File: src/rtl/note_sequencer.sv
// Melody player: fetches note words from a synchronous song ROM and drives period/h_time of the PWM tone stage.
// New note visible two cycles after playback starts (FETCH+LOAD); stop/rst_n abort at the next edge.
module note_sequencer #(
  parameter int ADDR_W      = 4,
  parameter int TICK_CYCLES = 1000,
  parameter int GAP_TICKS   = 1,
  parameter bit LOOP        = 1'b0
) (
  input  logic              clk,
  input  logic              rst_n,
  input  logic              start,
  input  logic              stop,
  output logic [ADDR_W-1:0] song_addr,
  input  logic [7:0]        song_data,
  output logic [11:0]       period,
  output logic [11:0]       h_time,
  output logic              busy,
  output logic              done
);

  typedef enum logic [2:0] {
    S_IDLE,
    S_FETCH,
    S_LOAD,
    S_PLAY,
    S_GAP,
    S_DONE
  } state_t;

  localparam logic [ADDR_W-1:0] LAST_ADDR = '1;
  localparam logic [15:0]       TICK_LAST = 16'(TICK_CYCLES - 1);
  localparam logic [3:0]        GAP_BEATS = 4'(GAP_TICKS);

  state_t            state, state_nxt;
  logic [ADDR_W-1:0] addr_q, addr_nxt;
  logic [11:0]       period_q, period_nxt;
  logic [11:0]       h_time_q, h_time_nxt;
  logic [3:0]        beat_cnt, beat_nxt;
  logic [3:0]        gap_cnt, gap_nxt;
  logic [15:0]       tick_cnt, tick_nxt;
  logic              tick_wrap;
  logic              advance;
  logic [11:0]       mapped;

  // C4..C5 periods at a 1 MHz PWM clock; unused codes are rests.
  function automatic logic [11:0] pitch_period(input logic [3:0] pitch);
    case (pitch)
      4'd1:    pitch_period = 12'd3820;
      4'd2:    pitch_period = 12'd3401;
      4'd3:    pitch_period = 12'd3032;
      4'd4:    pitch_period = 12'd2862;
      4'd5:    pitch_period = 12'd2549;
      4'd6:    pitch_period = 12'd2271;
      4'd7:    pitch_period = 12'd2023;
      4'd8:    pitch_period = 12'd1909;
      default: pitch_period = 12'd0;
    endcase
  endfunction

  assign mapped    = pitch_period(song_data[7:4]);
  assign tick_wrap = (tick_cnt == TICK_LAST);

  always_comb begin
    state_nxt  = state;
    addr_nxt   = addr_q;
    period_nxt = period_q;
    h_time_nxt = h_time_q;
    beat_nxt   = beat_cnt;
    gap_nxt    = gap_cnt;
    tick_nxt   = tick_cnt;
    advance    = 1'b0;

    case (state)
      S_IDLE: begin
        if (start) begin
          addr_nxt  = '0;
          state_nxt = S_FETCH;
        end
      end
      S_FETCH: state_nxt = S_LOAD;
      S_LOAD: begin
        if (song_data[3:0] != 4'd0) begin
          period_nxt = mapped;
          h_time_nxt = {1'b0, mapped[11:1]};
          beat_nxt   = song_data[3:0];
          tick_nxt   = '0;
          state_nxt  = S_PLAY;
        end else if (LOOP) begin
          addr_nxt  = '0;
          state_nxt = S_FETCH;
        end else begin
          period_nxt = '0;
          h_time_nxt = '0;
          state_nxt  = S_DONE;
        end
      end
      S_PLAY: begin
        tick_nxt = tick_wrap ? 16'd0 : tick_cnt + 16'd1;
        if (tick_wrap) begin
          beat_nxt = beat_cnt - 4'd1;
          if (beat_cnt == 4'd1) begin
            if (GAP_TICKS > 0) begin
              period_nxt = '0;
              h_time_nxt = '0;
              gap_nxt    = GAP_BEATS;
              state_nxt  = S_GAP;
            end else begin
              advance = 1'b1;
            end
          end
        end
      end
      S_GAP: begin
        tick_nxt = tick_wrap ? 16'd0 : tick_cnt + 16'd1;
        if (tick_wrap) begin
          gap_nxt = gap_cnt - 4'd1;
          if (gap_cnt == 4'd1) advance = 1'b1;
        end
      end
      S_DONE: begin
        period_nxt = '0;
        h_time_nxt = '0;
        addr_nxt   = '0;
        state_nxt  = S_IDLE;
      end
      default: state_nxt = S_IDLE;
    endcase

    // Running off the last ROM address behaves exactly like an end marker.
    if (advance) begin
      if (addr_q == LAST_ADDR) begin
        if (LOOP) begin
          addr_nxt  = '0;
          state_nxt = S_FETCH;
        end else begin
          period_nxt = '0;
          h_time_nxt = '0;
          state_nxt  = S_DONE;
        end
      end else begin
        addr_nxt  = addr_q + 1'b1;
        state_nxt = S_FETCH;
      end
    end

    if (stop) begin
      state_nxt  = S_IDLE;
      addr_nxt   = '0;
      period_nxt = '0;
      h_time_nxt = '0;
      beat_nxt   = '0;
      gap_nxt    = '0;
      tick_nxt   = '0;
    end
  end

  always_ff @(posedge clk) begin
    if (!rst_n) begin
      state    <= S_IDLE;
      addr_q   <= '0;
      period_q <= '0;
      h_time_q <= '0;
      beat_cnt <= '0;
      gap_cnt  <= '0;
      tick_cnt <= '0;
    end else begin
      state    <= state_nxt;
      addr_q   <= addr_nxt;
      period_q <= period_nxt;
      h_time_q <= h_time_nxt;
      beat_cnt <= beat_nxt;
      gap_cnt  <= gap_nxt;
      tick_cnt <= tick_nxt;
    end
  end

  assign song_addr = addr_q;
  assign period    = period_q;
  assign h_time    = h_time_q;
  assign busy      = (state != S_IDLE);
  assign done      = (state == S_DONE);

endmodule

File: config.mk
export PLATFORM = ihp-sg13g2
export DESIGN_NAME = note_sequencer
export DESIGN_NICKNAME = d
export VERILOG_FILES = /design/src/rtl/note_sequencer.sv
export SDC_FILE = /design/constraint.sdc
export NUM_CORES = 1
export LEC_CHECK = 0
export BUFFER_PORTS_ARGS = -buffer_cell sg13g2_buf_2
export CORE_MARGIN = 25
export CORE_UTILIZATION = 55
export CTS_CLUSTER_SIZE = 5
export DETAILED_ROUTE_END_ITERATION = 7
export PLACE_DENSITY = 0.79
export SYNTH_ARGS = -nofsm -noshare
export SYNTH_HDL_FRONTEND = slang
export SYNTH_SLANG_ARGS = --single-unit
File: constraint.sdc
create_clock -name clk -period 1.5 [get_ports clk]
set_input_delay 0.3 -clock clk [delete_from_list [all_inputs] [get_ports clk]]
set_output_delay 0.3 -clock clk [all_outputs]
set_load 0.005 [all_outputs]
Yosys cells after proc, flatten, opt, wreduce, memory -nomap -nowiden
Memories as Yosys holds them, arrays and structs flattened.
Cells that the tools add are included.
Operators by class
  reductions and logical operators: 12
  multiply operators: 0
  equality and inequality tests: 17
  bitwise logic cells: 1
  magnitude comparators: 0
  shift-type cells: 0
  $add $sub $neg: 4
  divide/modulo/power cells: 0
  muxes and demuxes: 36
Operators by type and width (count)
  12-bit 2-to-1 mux: 9
  12-bit one-hot mux with 3 select lines: 2
  16-bit 2-to-1 mux: 2
  4-bit 2-to-1 mux: 8
  16-bit one-hot mux with 2 select lines: 1
  4-bit one-hot mux with 2 select lines: 3
  3-bit 2-to-1 mux: 6
  16-bit by 1-bit adder with 16-bit output, second input constant: 1
  16-bit by 10-bit == test with 1-bit output, second input constant: 1
  3-bit one-hot mux with 5 select lines: 1
  11-bit 2-to-1 mux: 1
  2-bit inequality test, second input constant: 5
  3-bit inequality test, second input constant: 3
  4-bit by 1-bit == test with 1-bit output, second input constant: 2
  4-bit AND reduction: 2
  4-bit by 1-bit subtractor with 4-bit output, second input constant: 2
  3-bit by 2-bit == test with 1-bit output, second input constant: 2
  3-bit == test, second input constant: 2
  2-bit nonzero test: 3
  4-bit by 1-bit adder with 4-bit output, second input constant: 1
  4-bit == test, second input constant: 1
  4-bit nonzero test: 1
  2-bit OR reduction: 2
  3-bit by 1-bit == test with 1-bit output, second input constant: 1
  other kinds (6): 8
Word-level totals
  memories kept: 1
  bits of input ports: 12
  register bits: 55
  memory bits (writable): 0
  latch bits: 0
  word-level logic and storage cells: 78
  ROM bits: 192
  output and inout port bits: 30
Memory list
  (name not given): depth 16, bits a word 12, read ports 1, clocked after memory_dff 0, write ports 0, line 47  | case (pitch)

Depth between registers and ports, before layout
Gate-level depths: netlist of run 1.
  word-level depth: 6
  mapped depth: 8
  mapped depth without buffers: 5

Worst setup path after synthesis of run 1
OpenSTA, ideal clock, no wires.
  kind: register -> register
  from: register tick_cnt[5]
  to: register h_time_q[7] (netlist: h_time[7])
  period minus slack after synthesis: 1.240 ns
  arrival: 1.121 ns
  setup time: 0.119 ns
  data required time: 1.381 ns
  stages on the path, launching flop included: 9
  path buffers: 3
  slack: 0.260 ns
  path through: dfrbpq_1 > and4_1 > and4_1 > buf_1 > a221oi_1 > buf_2 > and3_1 > buf_4 > a21o_1
Between the ends
  cells in the longest elaborated chain, start to end: 5
  elaborated cells on any way between the ends: 7
  classes of those cells: eq/ne (1); mux (6)
RTL lines
  from (decl): line 40  | logic [15:0] tick_cnt, tick_nxt;
  from (signal assigned): line 173  | tick_cnt <= tick_nxt;
  16-bit by 10-bit == test with 1-bit output (*): line 61  | assign tick_wrap = (tick_cnt == TICK_LAST);
  12-bit 2-to-1 mux: line 99  | if (tick_wrap) begin
  12-bit one-hot mux with 3 select lines: line 73  | case (state)
  12-bit 2-to-1 mux: line 131  | if (addr_q == LAST_ADDR) begin
  12-bit 2-to-1 mux (*): line 130  | if (advance) begin
  to (signal assigned): line 170  | h_time_q <= h_time_nxt;
  to (decl): line 37  | logic [11:0] h_time_q, h_time_nxt;
Mark *: on every way between the ends. The rest lies on a longest branch, timed or not.
A chain may end at the register's enable or synchronous reset.

Worst setup path after layout of run 1
  from: register tick_cnt[5]
  to: register tick_cnt[9]
Between the ends
  cells in the longest elaborated chain, start to end: 3
  elaborated cells on any way between the ends: 4
  classes of those cells: add/sub (1); eq/ne (1); mux (2)
RTL lines (line)
  16-bit by 1-bit adder with 16-bit output or 16-bit by 10-bit == test with 1-bit output (tied branches): 98, 114, 61
  16-bit 2-to-1 mux (*): 98, 114
  16-bit one-hot mux with 2 select lines (*): 73
Marks and branches as above.

==> results.json, run 1 <==
{
  "status": "complete, no violations",
  "grt_pass1_wl_um": 16500,
  "port_buffers": 41,
  "nets": 479,
  "grt_max_degree": 9,
  "diodes": 0,
  "ir_drop_v": 0.00580,
  "synth_cell_type_count": 31,
  "finalSetupViolCount": 0,
  "grt_pass1_vias": 2770,
  "totalPowerFinal_mw": 2.67,
  "drv_fanout": 0,
  "synth_area_per_cell_sq_um": 15.6,
  "yosysMostFrequentCell": "dfrbpq_1",
  "cts_tree": "built",
  "worstMarginPinSlew_ns": 0.363,
  "finalHoldWorstSlack_ns": 0.279,
  "via_count": 2744,
  "crit_required_ns": 1.61,
  "drv_cap": 0,
  "hold_violations": 0,
  "dieArea_sq_um": 22500,
  "dieWidth_um": 150,
  "wire_per_inst_um": 22.1,
  "cts_root_buf": "buf_4",
  "skew_ns": 0.00875,
  "r2r_end": "tick_cnt[9]$_SDFFE_PP0P_",
  "gr-usage-metal4": 0,
  "start_kind": "flop",
  "start_util": 0.564,
  "track_usage": 0.0642,
  "synth_area_leaders": "dfrbpq_1 49%, o21ai_1 7.1%, a21oi_1 5.6%",
  "cts_sinks": 55,
  "crit_arrival_ns": 1.50,
  "cellPowerDensity_nw_per_um2": 413,
  "drive_above_1_share": 0.120,
  "routed_wl_um": 10300,
  "maxClockFrequency_mhz": 720,
  "rsz0062_at_grt": "no",
  "cts_resized": 0,
  "syn-cell-area_sq_um": 5500,
  "yosysWarnings": 1,
  "max_slew_margin": 0.855,
  "coreArea_sq_um": 9770,
  "crit_type": "flop to flop",
  "viasPerCell": 5.89,
  "ys.flop_type": "dfrbpq_1",
  "cts_made_buffers": 9,
  "drv_slew": 0,
  "yosys.area.top_type": "dfrbpq_1",
  "r2r_slack_ns": 0.11,
  "hp-class": "flop to flop",
  "yosysSeqAreaShare": 0.489,
  "cts_buffer_depth": 2,
  "hold_end": "h_time[11]$_SDFF_PP0_",
  "antenna_found_initial": 0,
  "whs_path_depth": 1,
  "synth_top_cell_area_share": 0.489,
  "ys_ff_latch": 55,
  "reg2reg_from": "tick_cnt[5]$_SDFFE_PP0P_",
  "gp_congestion": 0.522,
  "drtIter0Drc": 260,
  "drc": 0,
  "insertion_delay_ns": 0.23,
  "cp_max_fo": 6,
  "timing.final.crit_period_ns": 1.39,
  "placed_cell_area_sq_um": 6310,
  "busiest_layer": "Metal2",
  "metal3_usage": 0.102,
  "gr-usage-metal2": 0.162,
  "rr_worst_depth": 6,
  "fp.dieH_um": 150,
  "cts-htree-levels": 3,
  "tap_cells": 0,
  "dr.pass1.iters": 4,
  "dp.final_hpwl_um": 8290,
  "num_rows": 26,
  "p_leak_nw": 228,
  "syn_inst": 352,
  "grt_overflow": 0,
  "design_area_sq_um": 6460,
  "cts.clk_slew.worst_paths_ns": 0.05,
  "period_share": 0.925,
  "hp-start": "h_time[11]$_SDFF_PP0_",
  "synth_common_cells": "55 x dfrbpq_1, 43 x o21ai_1, 35 x nor2_1, 34 x a21oi_1, 30 x nand2_1",
  "end_kind": "flop",
  "ant_nets": 0,
  "pin_count": 42,
  "tns_ns": 0,
  "syn2layout_area_growth_pct": 17.4
}
[sequential cells by signal, indices dropped and copies added (netlist names)]
name	count
h_time	12
gap_cnt	4
song_addr	4
tick_cnt	16
state	3
beat_cnt	4
period	12
[through the flow]
step / cells / utilization / setup slack, ns
2_1_floorplan: 406 / - / 0.260
3_3_place_gp: 455 / 0.646 / 0.114
3_5_place_dp: 455 / 0.646 / 0.0939
4_1_cts: 465 / 0.660 / 0.0976
5_1_grt: 466 / 0.662 / 0.0100
6_report: 466 / 0.662 / 0.112
[cells in the final DEF (no fill, tap or decap), drive strengths merged]
master	instances
buf	74
dfrbpq	55
tiehi	55
o21ai	43
nor2	35
a21oi	34
nand2	30
inv	20
nand3	14
nand4	12
a21o	12
nand2b	9
nor4	9
nor2b	8
nor3	8
and2	6
mux2	6
a22oi	5
xnor2	5
or3	5
and3	4
xor2	4
and4	3
nand3b	3
or2	3
or4	2
a221oi	2
[power by group]
group	internal (mW)	switching (mW)
combinational	0.0535	0.108
sequential	1.99	0.00744
clock	0.223	0.288
total	2.27	0.403
[cell families after synthesis]
group                     count (synthesis)  share of synthesized area
and+or+nand+nor                         151                      0.254
AOI/OAI and AO/OA                        96                      0.170
DFF                                      55                      0.489
buffers and inverters                    34                     0.0415
xor gates and xnor gates                  9                     0.0237
muxes                                     6                     0.0198
other                                     1                    0.00132
[worst max-delay path by stage]
stage                              startpoint                   endpoint  slack (ns)  cells past startpoint
floorplan            tick_cnt[5]$_SDFFE_PP0P_       h_time[7]$_SDFF_PP0_        0.26                      8
global placement                 song_data[2]   tick_cnt[2]$_SDFFE_PP0P_        0.11                      6
detailed placement               song_data[2]  tick_cnt[14]$_SDFFE_PP0P_        0.09                      6
CTS                     state[1]$_SDFFE_PP0P_       h_time[3]$_SDFF_PP0_         0.1                      6
global route        tick_cnt[11]$_SDFFE_PP0P_   tick_cnt[3]$_SDFFE_PP0P_        0.01                      6
finish               tick_cnt[5]$_SDFFE_PP0P_   tick_cnt[9]$_SDFFE_PP0P_        0.11                      6
[per-layer routing]
metal | wire [um] | up-vias
Metal5 | 48 | -
Metal3 | 4660 | 72
Metal2 | 5250 | 1213
Metal4 | 339 | 3
Metal1 | - | 1456
[repair_timing]
action                                  CTS  global route
hold buffers                              0             0
setup buffers                             0             1
endpoints found under the setup margin    0             8
[final cells by class]
class	count	area (sq um)
fill	523	3300
sequential	55	2690
inverter	19	103
clock inverter	1	5.44
timing repair buffer	65	555
multi-input combinational	262	2570
tie	55	399
clock buffer	9	131
[worst max-delay path, stage by stage, from the launching register on]
cell and delay (ns):
dfrbpq_1 0.23, and4_1 0.23, nand4_1 0.15, buf_1 0.17
nor2_1 0.18, or4_1 0.22, nor2_1 0.08
Note: power is estimated with default switching activity, not from simulation.
==> run 2: changes to the inputs <==
--- a/config.mk
+++ b/config.mk
@@ -10,6 +10,7 @@
 export CORE_UTILIZATION = 55
 export CTS_CLUSTER_SIZE = 5
 export DETAILED_ROUTE_END_ITERATION = 7
+export MAX_ROUTING_LAYER = Metal4
 export PLACE_DENSITY = 0.79
 export SYNTH_ARGS = -nofsm -noshare
 export SYNTH_HDL_FRONTEND = slang
==> run 2 against run 1 <==
  * Register-to-register slack about the same
  * Sequential cell count unchanged
  * Design area unchanged
  * Fmax up 0.80%
  * Clock power up 1%
  * Non-clock buffer count unchanged
  * Clock-buffer cell count unchanged
  * Combinational power about the same
  * Final cell count unchanged
  * First-iteration DRC count down 21%
  * Sequential power about the same
  * Die area unchanged
  * Critical path type unchanged
==> results.json, run 2 (synthesis gave the netlist of run 1 again) <==
{
  "gp_congestion": 0.625,
  "finalHoldWorstSlack_ns": 0.280,
  "r2r_end": "tick_cnt[9]$_SDFFE_PP0P_",
  "worstMarginPinSlew_ns": 0.348,
  "insertion_delay_ns": 0.24,
  "placed_cell_area_sq_um": 6310,
  "totalPowerFinal_mw": 2.68,
  "dp.final_hpwl_um": 8290,
  "drv_slew": 0,
  "grt_max_degree": 9,
  "drc": 0,
  "finalSetupViolCount": 0,
  "drtIter0Drc": 205,
  "cts_made_buffers": 9,
  "dieArea_sq_um": 22500,
  "cp_max_fo": 6,
  "most-common-layout-cells": "55 x dfrbpq_1, 55 x tiehi, 43 x o21ai_1",
  "wl_metal4_um": 206,
  "tap_cells": 0,
  "whs_path_depth": 1,
  "diodes": 0,
  "cts_tree": "built",
  "highest_layer": "Metal4",
  "via_count": 2722,
  "largest_register_ffs": 16,
  "cts-htree-levels": 3,
  "viasPerCell": 5.84,
  "cts_root_buf": "buf_4",
  "hold_violations": 0,
  "cts_resized": 0,
  "fp.dieH_um": 150,
  "design_area_sq_um": 6460,
  "postCtsSetupRepairBufs": 0,
  "crit_required_ns": 1.62,
  "period_share": 0.918,
  "start_kind": "flop",
  "max_slew_margin": 0.861,
  "crit_type": "flop to flop",
  "rr_worst_depth": 6,
  "cts.clk_slew.worst_paths_ns": 0.05,
  "num_rows": 26,
  "r2r_slack_ns": 0.12,
  "dieWidth_um": 150,
  "start_util": 0.564,
  "crit_arrival_ns": 1.50,
  "tns_ns": 0,
  "dr.pass1.iters": 4,
  "coreArea_sq_um": 9770,
  "maxClockFrequency_mhz": 726,
  "stdcell_count": 466,
  "antenna_found_initial": 0,
  "p_leak_nw": 228,
  "grt_pass1_vias": 2778,
  "top_register": "tick_cnt",
  "ir_drop_v": 0.00578,
  "timing.final.crit_period_ns": 1.38,
  "drv_cap": 0,
  "drv_fanout": 0,
  "grt_overflow": 0,
  "hp-class": "flop to flop",
  "routed_wl_um": 10300,
  "drive_above_1_share": 0.120,
  "track_usage": 0.0892,
  "wire_per_inst_um": 22.1,
  "metal2_length_um": 5390,
  "wl_metal3_um": 4690,
  "nets": 479,
  "dp_cells": 455,
  "grt_pass1_wl_um": 16500,
  "skew_ns": 0.00805,
  "cts_buffer_depth": 2,
  "end_kind": "flop",
  "cts_sinks": 55,
  "pin_count": 42,
  "port_buffers": 41,
  "status": "complete, no violations",
  "hold_end": "h_time[11]$_SDFF_PP0_",
  "cellPowerDensity_nw_per_um2": 414,
  "rsz0062_at_grt": "no",
  "reg2reg_from": "tick_cnt[5]$_SDFFE_PP0P_",
  "cts.hold.buffers_added": 0,
  "syn2layout_area_growth_pct": 17.4,
  "hp-start": "h_time[11]$_SDFF_PP0_",
  "ant_nets": 0
}
run 2: cell type report:
| type | instances | area (sq um) |
|---|---|---|
| clock buffer | 9 | 131 |
| clock inverter | 1 | 5.44 |
| fill | 523 | 3300 |
| inverter | 19 | 103 |
| multi-input combinational | 262 | 2570 |
| sequential | 55 | 2690 |
| tie | 55 | 399 |
| timing repair buffer | 65 | 555 |
run 2: report_power, final:
| part | switching, mW | internal [mW] |
|---|---|---|
| Sequential | 0.00745 | 1.99 |
| Combinational | 0.107 | 0.0534 |
| Clock | 0.294 | 0.223 |
| Total | 0.409 | 2.27 |
run 2: worst max-delay path by stage:
stage               cells past startpoint  slack (ns)                 startpoint                   endpoint
floorplan                               8        0.26   tick_cnt[5]$_SDFFE_PP0P_       h_time[7]$_SDFF_PP0_
global placement                        6        0.11               song_data[2]   tick_cnt[2]$_SDFFE_PP0P_
detailed placement                      6        0.09               song_data[2]  tick_cnt[14]$_SDFFE_PP0P_
CTS                                     6         0.1      state[1]$_SDFFE_PP0P_       h_time[3]$_SDFF_PP0_
global route                            6        0.01  tick_cnt[11]$_SDFFE_PP0P_   tick_cnt[3]$_SDFFE_PP0P_
finish                                  6        0.12   tick_cnt[5]$_SDFFE_PP0P_   tick_cnt[9]$_SDFFE_PP0P_
run 2: stage by stage:
stage | util | worst slack (ns)
after floorplan | - | 0.260
after global placement | 0.646 | 0.114
after detailed placement | 0.646 | 0.0939
after CTS | 0.660 | 0.0976
after global routing | 0.662 | 0.0101
final | 0.662 | 0.123
run 2: critical path: stages, from the launching register on:
cell	delay, ns
dfrbpq_1	0.23
and4_1	0.23
nand4_1	0.15
buf_1	0.17
nor2_1	0.18
or4_1	0.22
nor2_1	0.08
run 2: layer usage:
layer | vias to the layer above | GRT usage
Metal1 | 1455 | -
Metal2 | 1205 | 0.162
Metal3 | 62 | 0.102
Metal4 | 0 | 0
Metal5 | - | -
==> run 3: changes to the inputs <==
--- a/config.mk
+++ b/config.mk
@@ -5,9 +5,11 @@
 export SDC_FILE = /design/constraint.sdc
 export NUM_CORES = 1
 export LEC_CHECK = 0
+export ABC_AREA = 1
 export BUFFER_PORTS_ARGS = -buffer_cell sg13g2_buf_2
 export CORE_MARGIN = 25
 export CORE_UTILIZATION = 55
+export CTS_BUF_LIST = sg13g2_buf_4 sg13g2_buf_8
 export CTS_CLUSTER_SIZE = 5
 export DETAILED_ROUTE_END_ITERATION = 7
 export MAX_ROUTING_LAYER = Metal4
==> run 3 against run 2 <==
  * Synthesized cell count is 7.1% higher
  * Via count is 0.37% higher
  * Critical endpoint is now tick_cnt[6]$_SDFFE_PP0P_
  * Sequential share of layout area is 0.41 points higher
  * Synthesized area is 2.3% lower
  * Sequential power hardly changed
==> results.json, run 3 <==
{
  "antenna_found_initial": 0,
  "dp.final_hpwl_um": 8090,
  "via_count": 2732,
  "pin_count": 42,
  "yosysMostFrequentCell": "nand2_1",
  "maxClockFrequency_mhz": 737,
  "metal2_length_um": 5450,
  "switching_share": 0.151,
  "grt_pass1_wl_um": 16600,
  "finalSetupViolCount": 0,
  "cts_tree": "built",
  "dp_slack_ns": 0.0858,
  "yosys.area.top_type": "dfrbpq_1",
  "rsz0062_at_grt": "no",
  "largest_register_ffs": 16,
  "syn_inst": 377,
  "switchingPower_uw": 402,
  "most-common-layout-cells": "65 x nand2_1, 55 x dfrbpq_1, 55 x tiehi",
  "tns_ns": 0,
  "synth_cell_type_count": 28,
  "max_slew_margin": 0.872,
  "wire_per_inst_um": 20.4,
  "start_kind": "flop",
  "start_util": 0.579,
  "dieWidth_um": 149,
  "p_leak_nw": 203,
  "drv_cap": 0,
  "design_area_sq_um": 6400,
  "routed_wl_um": 10200,
  "cts.hold.buffers_added": 0,
  "whs_path_depth": 2,
  "mostFrequentLayoutCell": "nand2_1",
  "skew_ns": 0.00705,
  "cts_root_buf": "buf_4",
  "syn-cell-area_sq_um": 5380,
  "ys_ff_latch": 55,
  "drc": 0,
  "fin_ws_ns": 0.144,
  "placed_cell_area_sq_um": 6200,
  "gp_congestion": 0.619,
  "hp-class": "flop to flop",
  "combPwrFrac": 0.053,
  "synth_common_cells": "65 x nand2_1, 55 x a21oi_1, 55 x dfrbpq_1, 51 x nor2_1, 36 x inv_1",
  "drtIter0Drc": 172,
  "port_buffers": 41,
  "cts-htree-levels": 3,
  "tap_cells": 0,
  "cp_max_fo": 8,
  "fp.dieH_um": 149,
  "num_rows": 25,
  "end_kind": "flop",
  "status": "complete, no violations",
  "grt_overflow": 0,
  "cts_made_buffers": 9,
  "cellPowerDensity_nw_per_um2": 415,
  "timing.final.crit_period_ns": 1.36,
  "yosysSeqAreaShare": 0.501,
  "period_share": 0.904,
  "insertion_delay_ns": 0.23,
  "nets": 511,
  "synth_top_cell_area_share": 0.501,
  "wl_metal4_um": 439,
  "diodes": 0,
  "drv_slew": 0,
  "cts.clk_slew.worst_paths_ns": 0.05,
  "syn2layout_area_growth_pct": 19.0,
  "ys.flop_type": "dfrbpq_1",
  "ant_nets": 0,
  "rr_worst_depth": 7,
  "dr.pass1.iters": 4,
  "drv_fanout": 0,
  "grt_pass1_vias": 2819,
  "drive_above_1_share": 0.159,
  "track_usage": 0.0909,
  "viasPerCell": 5.49,
  "cts_sinks": 55,
  "top_register": "tick_cnt",
  "worstMarginPinSlew_ns": 0.321,
  "cts_buffer_depth": 2,
  "dieArea_sq_um": 22200,
  "ir_drop_v": 0.0116,
  "crit_type": "flop to flop",
  "seqPwrFrac": 0.750,
  "wl_metal3_um": 4270,
  "coreArea_sq_um": 9300,
  "yosysWarnings": 1,
  "hold_violations": 0,
  "crit_arrival_ns": 1.45,
  "internal-power_mw": 2.25,
  "synth_area_leaders": "dfrbpq_1 50%, a21oi_1 9.3%, nand2_1 8.8%",
  "synth_area_per_cell_sq_um": 14.3,
  "grt_max_degree": 9,
  "crit_required_ns": 1.59,
  "finalHoldWorstSlack_ns": 0.279,
  "power_frac_clock": 0.197
}
run 3: metal layers:
layer | part of all wire | track usage
Metal5 | 0 | -
Metal4 | 0.043 | 0.000835
Metal3 | 0.42 | 0.0965
Metal2 | 0.54 | 0.174
run 3: layout make-up:
cell class | instances | area (sq um)
tie cells | 55 | 399
clock buffers | 9 | 131
fillers | 481 | 2900
clock inverters | 1 | 5.44
multi-input cells | 272 | 2370
flip-flops and latches | 55 | 2690
inverters | 41 | 241
repair buffers | 65 | 559
run 3: worst max-delay path, cell delays in order, from the launching register on:
cell      delay [ns]
dfrbpq_1        0.26
inv_4           0.05
nor3_2          0.12
buf_1           0.18
nor2_2          0.13
nor3_1          0.25
nor2_1          0.09
nor3_1          0.12
run 3: logic make-up (layout without fill, tap and decap cells):
kind of cell           Yosys count  count (layout)  synth area share
AO/OA/AOI/OAI                   79              79             0.137
XOR/XNOR                         3               3           0.00809
buffers and inverters           49             116            0.0597
flip-flops                      55              55             0.501
other                            1              55           0.00135
AND/OR/NAND/NOR                190             190             0.293
run 3: power groups by stage:
stage          Clock [mW]  Sequential [mW]  Combinational, mW
4_1_cts             0.552             1.99              0.135
3_3_place_gp            0             2.02              0.130
6_report            0.525             1.99              0.141
2_1_floorplan           0             2.02             0.0913
3_5_place_dp            0             2.02              0.134
5_1_grt             0.612             1.99              0.160
run 3: path summary, 6_finish.rpt:
check,start,to,slack (ns)
worst max-delay path,state[2]$_SDFFE_PP0P_,tick_cnt[6]$_SDFFE_PP0P_,0.14
worst min-delay path,h_time[11]$_SDFF_PP0_,h_time[11]$_SDFF_PP0_,0.28
worst max register to register,state[2]$_SDFFE_PP0P_,tick_cnt[6]$_SDFFE_PP0P_,0.14
worst min register to register,h_time[11]$_SDFF_PP0_,h_time[11]$_SDFF_PP0_,0.28
run 3: through the flow:
step | total power [mW] | instances | utilization
final | 2.66 | 498 | 0.688
after floorplan | 2.11 | 431 | -
after detailed placement | 2.15 | 482 | 0.667
after CTS | 2.68 | 492 | 0.681
after global placement | 2.15 | 482 | 0.667
after global routing | 2.76 | 498 | 0.688
run 3: repair_timing:
action / 4_1_cts / 5_1_grt
endpoints found under the setup margin: 0 / 20
setup buffers: 0 / 6
gates resized for setup: 0 / 6
